File: config.mk
export PLATFORM = ihp-sg13g2
export DESIGN_NAME = cruise_input_conditioner
export DESIGN_NICKNAME = d
export VERILOG_FILES = /design/src/rtl/cruise_input_conditioner.sv
export SDC_FILE = /design/constraint.sdc
export NUM_CORES = 1
export LEC_CHECK = 0
export ABC_CLOCK_PERIOD_IN_PS = 3100
export BUFFER_PORTS_ARGS = -buffer_cell sg13g2_buf_4
export CAP_MARGIN = 20
export CORE_MARGIN = 30
export CORE_UTILIZATION = 65
export DETAILED_ROUTE_END_ITERATION = 10
export PLACE_DENSITY_LB_ADDON = 0.15
export SETUP_SLACK_MARGIN = 0.5
export SYNTH_ARGS = -nofsm -noshare
export SYNTH_HDL_FRONTEND = slang
export SYNTH_SLANG_ARGS = --single-unit
File: constraint.sdc
create_clock -name clk -period 3.1 [get_ports clk]
set_input_delay 0.465 -clock clk [delete_from_list [all_inputs] [get_ports clk]]
set_output_delay 0.465 -clock clk [all_outputs]
set_load 0.03 [all_outputs]
File: src/rtl/cruise_input_conditioner.sv
// Conditions raw cruise-control switch and pedal levels: synchronize, debounce, gate,
// and turn stalk presses into single-cycle command pulses with accel/coast auto-repeat.
module cruise_input_conditioner #(
    parameter int DEBOUNCE_CYCLES = 4,
    parameter int REPEAT_DELAY    = 16,
    parameter int REPEAT_PERIOD   = 8
) (
    input  logic clk,
    input  logic reset,
    input  logic throttle_raw,
    input  logic brake_raw,
    input  logic set_raw,
    input  logic accel_raw,
    input  logic coast_raw,
    input  logic cancel_raw,
    input  logic resume_raw,
    output logic throttle,
    output logic brake,
    output logic set,
    output logic accel,
    output logic coast,
    output logic cancel,
    output logic resume,
    output logic pedal_conflict
);

    localparam int NUM_IN = 7;
    localparam int THR = 0;
    localparam int BRK = 1;
    localparam int SET = 2;
    localparam int ACC = 3;
    localparam int CST = 4;
    localparam int CAN = 5;
    localparam int RES = 6;

    logic [NUM_IN-1:0]      raw_in, sync_a, sync_b, db, db_next, rise;
    logic [NUM_IN-1:0][7:0] db_cnt, db_cnt_next;

    logic cancel_p, cmd_gate, dir_conflict, set_p, resume_p;

    // Index 0 = accel, index 1 = coast.
    logic [1:0]      rep_db, rep_db_next, rep_active, rep_phase, rep_phase_next, rep_pulse;
    logic [1:0][7:0] rep_cnt, rep_cnt_next;

    assign raw_in = {resume_raw, cancel_raw, coast_raw, accel_raw,
                     set_raw, brake_raw, throttle_raw};

    always_comb begin
        for (int i = 0; i < NUM_IN; i++) begin
            db_next[i]     = db[i];
            db_cnt_next[i] = 8'd0;
            if (sync_b[i] != db[i]) begin
                if (db_cnt[i] + 8'd1 == 8'(DEBOUNCE_CYCLES)) begin
                    db_next[i] = sync_b[i];
                end else begin
                    db_cnt_next[i] = db_cnt[i] + 8'd1;
                end
            end
        end
    end

    // Outputs are registered from db_next so they line up with the edge db changes on.
    assign rise         = db_next & ~db;
    assign cancel_p     = rise[CAN];
    assign cmd_gate     = cancel_p | db_next[BRK];
    assign dir_conflict = db_next[ACC] & db_next[CST];
    assign set_p        = rise[SET] & ~cmd_gate;
    assign resume_p     = rise[RES] & ~cmd_gate & ~rise[SET];

    assign rep_db      = {db[CST], db[ACC]};
    assign rep_db_next = {db_next[CST], db_next[ACC]};
    assign rep_active  = rep_db_next & {2{~cmd_gate & ~dir_conflict}};

    // A level held through a gate is not a rise, so it only resumes repeating after REPEAT_DELAY.
    always_comb begin
        for (int k = 0; k < 2; k++) begin
            rep_cnt_next[k]   = 8'd0;
            rep_phase_next[k] = 1'b0;
            rep_pulse[k]      = 1'b0;
            if (rep_active[k]) begin
                if (!rep_db[k]) begin
                    rep_pulse[k] = 1'b1;
                end else if (rep_cnt[k] + 8'd1 ==
                             (rep_phase[k] ? 8'(REPEAT_PERIOD) : 8'(REPEAT_DELAY))) begin
                    rep_pulse[k]      = 1'b1;
                    rep_phase_next[k] = 1'b1;
                end else begin
                    rep_cnt_next[k]   = rep_cnt[k] + 8'd1;
                    rep_phase_next[k] = rep_phase[k];
                end
            end
        end
    end

    always_ff @(posedge clk) begin
        if (reset) begin
            sync_a         <= '0;
            sync_b         <= '0;
            db             <= '0;
            db_cnt         <= '0;
            rep_cnt        <= '0;
            rep_phase      <= '0;
            throttle       <= 1'b0;
            brake          <= 1'b0;
            set            <= 1'b0;
            accel          <= 1'b0;
            coast          <= 1'b0;
            cancel         <= 1'b0;
            resume         <= 1'b0;
            pedal_conflict <= 1'b0;
        end else begin
            sync_a         <= raw_in;
            sync_b         <= sync_a;
            db             <= db_next;
            db_cnt         <= db_cnt_next;
            rep_cnt        <= rep_cnt_next;
            rep_phase      <= rep_phase_next;
            throttle       <= db_next[THR] & ~db_next[BRK];
            brake          <= db_next[BRK];
            set            <= set_p;
            accel          <= rep_pulse[0];
            coast          <= rep_pulse[1];
            cancel         <= cancel_p;
            resume         <= resume_p;
            pedal_conflict <= db_next[THR] & db_next[BRK];
        end
    end

endmodule

### Word-level counts from Yosys, hierarchy flattened

Index checks and enable logic that the tools add are counted.

* bits of input ports: 9
* bits in registers: 103
* logic and storage cells: 106

* bitwise logic cells: 26
* $add $sub $neg: 9
* muxes and demuxes: 20
* eq/ne operators: 16
* reduce and logical (&&, ||, !) cells: 13

Operators by type and width (count)
* $add 8x1->8 const B: 9
* $eq 8x3->1 const B: 7
* $reduce_or 3->1: 9
* $mux 1: 18
* $eq 8x5->1: 2
* $not 1->1: 15
* $mux 5: 2
* $reduce_or 4->1: 2
* $and 1x1->1: 7
* $and 7x7->7: 1
* $ne 1x1->1: 7
* $not 7->7: 1
* $reduce_or 2->1: 2
* $and 2x2->2: 1
* $or 1x1->1: 1

### Logic depth before layout (Yosys ltp)

Gate-level depths: netlist of run 1.

* word-level depth: 11
* depth in mapped cells: 6
* gate-level depth less buffers: 5

### Worst setup path after synthesis of run 1

Ideal clock, no wire load.

* path kind: register -> register
* start point: register db_cnt[36] in the netlist's numbering
* end point: register rep_cnt[1] in the netlist's numbering
* required time: 2.968 ns
* cell stages (with the launch flop): 6
* setup time: 0.132 ns
* period minus slack after synthesis: 1.236 ns
* path slack: 1.864 ns
* arrival: 1.105 ns
* cell sequence: dfrbpq_1 -> or4_1 -> or4_2 -> mux2_1 -> nand4_1 -> nor3_1

* longest elaborated chain between the ends: 10

Ends and longest elaborated chain
* start: declaration: line 37 `logic [NUM_IN-1:0][7:0] db_cnt, db_cnt_next;`
* start signal: assignment: line 115 `db_cnt <= db_cnt_next;`
* $add 8x1->8: line 53 `if (db_cnt[i] + 8'd1 == 8'(DEBOUNCE_CYCLES)) begin`
* $eq 8x3->1: line 53
* $mux 1: line 53
* $mux 1: line 52 `if (sync_b[i] != db[i]) begin`
* $and 1x1->1: line 66 `assign dir_conflict = db_next[ACC] & db_next[CST];`
* $not 1->1: line 72 `assign rep_active = rep_db_next & {2{~cmd_gate & ~dir_conflict}};`
* $and 1x1->1: line 72
* $and 2x2->2: line 72
* $not 1->1 (no source line)
* $reduce_or 4->1 (no source line)
* end signal: assignment: line 116 `rep_cnt <= rep_cnt_next;`
* end: declaration: line 43 `logic [1:0][7:0] rep_cnt, rep_cnt_next;`

Every way passes these cells.
A chain may end at the register's enable or synchronous reset.

### Final worst setup path of run 1

* start point: register db_cnt[28] in the netlist's numbering
* end point: register rep_cnt[12] in the netlist's numbering

The elaborated chain is that of the path after synthesis.

==> flow_summary.ini, run 1 <==
[global_routing]
grt_start_max_net_pins = 17
grt_usage = 0.0533
gr-total-overflow = 0
grt_pass1_vias = 2994
grt_pass1_wl_mm = 18.1
antenna_found_initial = 0

[synthesis]
yosysWarnings = 1
yosys-top-cells-area = dfrbpq_1 (61%), xor2_1 (6.9%), nor2_1 (6.4%)
avgSynthCellArea_um2 = 19.7
netlist_area_um2 = 8220
yosys.cell_types.count = 29
netlist_instances = 418
synth_seq_cells = 102
synth_area_leader_cell = dfrbpq_1
yosysSeqAreaShare = 0.608
synth-main-ff-cell = dfrbpq_1
yosysTopAreaCellShare = 0.608

[die]
rows = 29
io_pins = 17
die_w_um = 172
fp.coreArea_um2 = 12300
nWellTaps = 0
dieArea_um2 = 29700
start_util = 0.671
die_h_um = 172

[sta]
fin_tns_setup_ns = 0
clock.fmax_ghz = 0.602
setup_violations = 0
fin_crit_ns = 1.66
rsz0062_at_grt = no
hold_viol_final = 0
skew_ns = 0.00473
fin_crit_sh = 0.536
relSlewSlack = 0.770
hold_slack_ns = 0.261
finalMaxSlewViolations = 0
fanout_violations = 1
worst_pin_slew_ns = 0.577

[min_path]
hold_path_depth = 1
hp-class = reg2reg

[worst_setup_path]
max_stage_delay_ns = 0.51
critPathLaunchType = register
critPathKind = reg2reg
critPathMaxFanout = 7
crit_path_frequent_cell = or4_1
crit_path_end_kind = register
path_cells = or4_1 > or4_1 > mux2_2 > nand4_1 > nor3_2
reg2regPathDepth = 5
crit_path_top_delay_cell = nand4_1
cp.required_ns = 3.29
crit_arrival_ns = 1.85

[power_and_ir_drop]
p_clk_frac = 0.276
irDropWorstVdd_v = 0.00331
swShare = 0.131
p_comb_frac = 0.016
cell_internal_pwr_uw = 2200
seqPwrFrac = 0.707
p_sw_uw = 333
power_uw = 2540
power_per_cell_area_nw_per_um2 = 264
p_leak_uw = 0.216

[clocking]
cts_root_buf = buf_4
cts_hold_buffers = 0
cts_buffers = 17
clk_pin_slew_ns = 0.04
cts.sinks = 102
htreeDepth = 4
cts_buffer_depth = 2
cts_setup_buffers = 0
clk_latency_ns = 0.34
cts.repair.resized = 0
cts_tree = done

[run_status]
status = finished with violations
violations = max-fanout violations

[placed_design]
place_hpwl_mm = 8.18
gp_congestion = 0.497
portBuffers = 16

[detailed_routing]
vias = 2902
firstDrtPassIters = 4
vias_per_cell = 5.19
drt_iter0_markers = 131
drc = 0
wire_per_inst_um = 19.3
ant_nets = 0
routed_wirelength_mm = 10.8

[final_layout]
nNetsFinal = 560
area_growth_pct = 16.8
diodes = 0
layout-drive-gt1-share = 0.0805

[run]
cap_viol_max_count = 0
## registers in the layout, indices dropped and copies added (netlist names)
signal and count:
sync_b 7, cancel 1, rep_phase 2, db 7
set 1, resume 1, accel 1, throttle 1
db_cnt 56, rep_cnt 16, pedal_conflict 1, sync_a 7
coast 1
## Yosys cell counts, types with 2 or more instances
library cell and instances:
dfrbpq_1 102, nor2_1 73, xor2_1 39, xnor2_1 31, nand2_1 28, inv_1 17
nor2b_1 17, nand3_1 15, nor3_1 14, nand4_1 12, nor4_1 12, a21oi_1 8
nand2b_1 7, nor3_2 7, buf_1 6, and2_1 5, or4_1 5, mux2_1 4
mux2_2 3, nand3b_1 3, and3_1 2
## per-stage QoR
stage	setup WS, ns	area, um2	instances	util
final	1.44	9610	559	0.783
after global routing	1.33	9610	559	0.783
after global placement	1.52	9160	532	0.747
after floorplan	1.86	8960	519	-
after detailed placement	1.47	9160	532	0.747
after CTS	1.46	9610	559	0.783
## routing by layer
metal	vias to the layer above	global-route usage	wire length (um)
Metal5	-	0	15
Metal1	1637	-	-
Metal2	1217	0.149	6550
Metal4	2	0.000921	270
Metal3	46	0.0723	3970
## cells by family after synthesis
logic type      Yosys count  synth area share
other cells               1          0.000883
xor+xnor                 70             0.124
mux                       7            0.0161
compound gates           10            0.0117
flops                   102             0.608
simple gates            204             0.222
buf+inv                  24            0.0183
## power groups by stage
stage / combinational (uW) / sequential (uW) / clock [uW]
final: 41.4 / 1790 / 701
after global routing: 47.2 / 1790 / 762
after CTS: 39.1 / 1790 / 719
after detailed placement: 38.9 / 1810 / 0
after global placement: 37.8 / 1810 / 0
after floorplan: 28.6 / 1810 / 0
## worst max-delay path, delay by kind of cell (launching register included)
kind	cells	cell delay (ns)
muxes	1	0.21
and+or+nand+nor	4	1.10
DFF	1	0.21
## worst paths after layout
path / start / end / slack, ns
max reg2reg: db_cnt[28] / rep_cnt[12] / 1.44
min: sync_a[2] / sync_b[2] / 0.26
max: db_cnt[28] / rep_cnt[12] / 1.44
min reg2reg: sync_a[2] / sync_b[2] / 0.26
## final cells by class
cell class,count,area [um2]
Clock buffer,17,392
Clock inverter,10,54.4
Fill cell,482,2650
Inverter,17,92.5
Multi-Input combinational cell,291,3070
Sequential cell,102,5000
Tie cell,102,740
Timing Repair Buffer,20,261
## cell usage in the layout (no fill, tap or decap), types with 4 or more instances in the layout
master / synthesis / final
a21oi_1: 8 / 8
and2_1: 5 / 5
buf_1: 6 / 4
buf_4: 1 / 17
buf_8: 0 / 16
dfrbpq_1: 102 / 102
inv_1: 17 / 27
mux2_1: 4 / 4
nand2_1: 28 / 28
nand2b_1: 7 / 7
nand3_1: 15 / 15
nand4_1: 12 / 12
nor2_1: 73 / 73
nor2b_1: 17 / 17
nor3_1: 14 / 14
nor3_2: 7 / 7
nor4_1: 12 / 12
or4_1: 5 / 5
tiehi: 1 / 102
xnor2_1: 31 / 31
xor2_1: 39 / 39
(Power assumes the default switching activity.)
==> inputs of run 2 (changes only) <==
- ABC_CLOCK_PERIOD_IN_PS: 3100 -> 1400
- CORE_UTILIZATION: 65 -> 54
- clock period: 3.1 -> 1.4 ns (I/O delays scaled with it)
==> flow_summary.ini, run 2 (synthesis gave the netlist of run 1 again) <==
[global_routing]
grt_pass1_vias = 3148
metal2_usage = 0.129
grt_start_max_net_pins = 17
grt_pass1_wl_mm = 18.6
use_metal4 = 0
grt_busiest_layer = Metal2
metal3_usage = 0.0671
gr-total-overflow = 0
antenna_found_initial = 0
grt_usage = 0.0472

[final_layout]
final_cell_mix = tiehi (102), dfrbpq_1 (72), buf_1 (65), xor2_1 (39), nor2_1 (37)
largest_reg_flops = 56
layout.cells.most_common = tiehi
final_cells = 645
layout-drive-gt1-share = 0.253
fin_util = 0.734
diodes = 0
area_growth_pct = 32.6
reg_top3 = db_cnt x56, rep_cnt x16
nNetsFinal = 641
fin_area_um2 = 10900
regMostFlops = db_cnt

[clocking]
cts_root_buf = buf_4
clk_latency_ns = 0.34
clk_pin_slew_ns = 0.04
cts_buffers = 17
cts_buffer_depth = 2
cts.sinks = 102
cts_tree = done
htreeDepth = 4

[worst_setup_path]
reg2regPathDepth = 6
critPathLaunchType = register
crit_arrival_ns = 1.50
crit_path_end_kind = register
critPathMaxFanout = 6
rrSetupSlack_ns = 0.11
cp.required_ns = 1.61
critPathKind = reg2reg
r2r_end = accel
regToRegStartpoint = db_cnt[38]

[die]
dieArea_um2 = 33600
start_util = 0.553
rows = 32
io_pins = 17
die_w_um = 183
die_h_um = 183
fp.coreArea_um2 = 14900
nWellTaps = 0

[sta]
hold_viol_final = 0
fanout_violations = 1
clock.fmax_ghz = 0.777
fin_crit_sh = 0.920
fin_tns_setup_ns = 0
fin_crit_ns = 1.29
relSlewSlack = 0.898
rsz0062_at_grt = yes
finalMaxSlewViolations = 0
skew_ns = 0.00880
worst_pin_slew_ns = 0.256
setup_violations = 0

[power_and_ir_drop]
p_leak_uw = 0.315
power_per_cell_area_nw_per_um2 = 526
irDropWorstVdd_v = 0.0106

[placed_design]
place_hpwl_mm = 7.71
gp_congestion = 0.473
place_area_um2 = 9230
placed_cells = 534
portBuffers = 16

[detailed_routing]
firstDrtPassIters = 4
drt_iter0_markers = 92
ant_nets = 0
drc = 0
wire_per_inst_um = 18.6
routed_wirelength_mm = 12.0
vias = 3176
vias_per_cell = 4.92

[min_path]
worstHoldStart = reset
hold_path_depth = 2
whs_endpoint = db[3]
hp-class = in2reg

[run]
cap_viol_max_count = 0

[run_status]
status = finished with violations
violations = max-fanout violations
==> run 2: how the worst max path moves through the flow <==
| stage | from | to | depth (start not counted) |
|---|---|---|---|
| 6_report | db_cnt[38] | accel | 6 |
| 5_1_grt | db_cnt[35] | rep_cnt[1] | 6 |
| 4_1_cts | db_cnt[38] | rep_cnt[3] | 6 |
| 3_5_place_dp | db_cnt[37] | rep_cnt[2] | 5 |
| 3_3_place_gp | db_cnt[38] | accel | 5 |
| 2_1_floorplan | db_cnt[38] | rep_cnt[14] | 6 |
==> run 2: final cells by class <==
class	instances	area [um2]
Sequential cell	102	5050
Fill cell	630	3960
Multi-Input combinational cell	291	3430
Timing Repair Buffer	101	1100
Tie cell	102	740
Clock buffer	22	428
Inverter	17	98.0
Clock inverter	10	54.4
==> run 2: critical path: stages, from the launching register on <==
cell and delay (ns):
dfrbpq_2 0.19, or4_1 0.20, or4_2 0.24, mux2_1 0.18, nand3_1 0.13, buf_4 0.14
nor3_1 0.08
==> run 2: repair_timing <==
| item | 4_1_cts | 5_1_grt |
|---|---|---|
| hold buffers | 4 | 3 |
| resized for setup | 41 | 71 |
| setup buffers | 44 | 28 |
| pin swaps | 36 | 54 |
| endpoints found under the setup margin | 69 | 80 |
| endpoints found under the hold margin | 4 | 3 |
==> run 2: per-stage QoR <==
step,setup WS [ns],hold slack [ns],total power (uW)
3_5_place_dp,0.0955,0.248,4100
5_1_grt,0.0560,0.0253,5890
6_report,0.112,0.0466,5730
2_1_floorplan,0.246,0.246,4080
4_1_cts,0.164,0.000384,5750
3_3_place_gp,0.158,0.248,4100
==> run 2: power breakdown <==
part | switching, uW | internal, uW | total [uW]
sequential | 9.64 | 3970 | 3980
clock | 709 | 925 | 1630
combinational | 68.8 | 51.0 | 120
total | 788 | 4940 | 5730
==> run 2: metal layers <==
metal   routed length, um  up-vias
Metal1                  -     1812
Metal4                269        0
Metal2               7400     1326
Metal3               4350       38
Metal5                  0        -
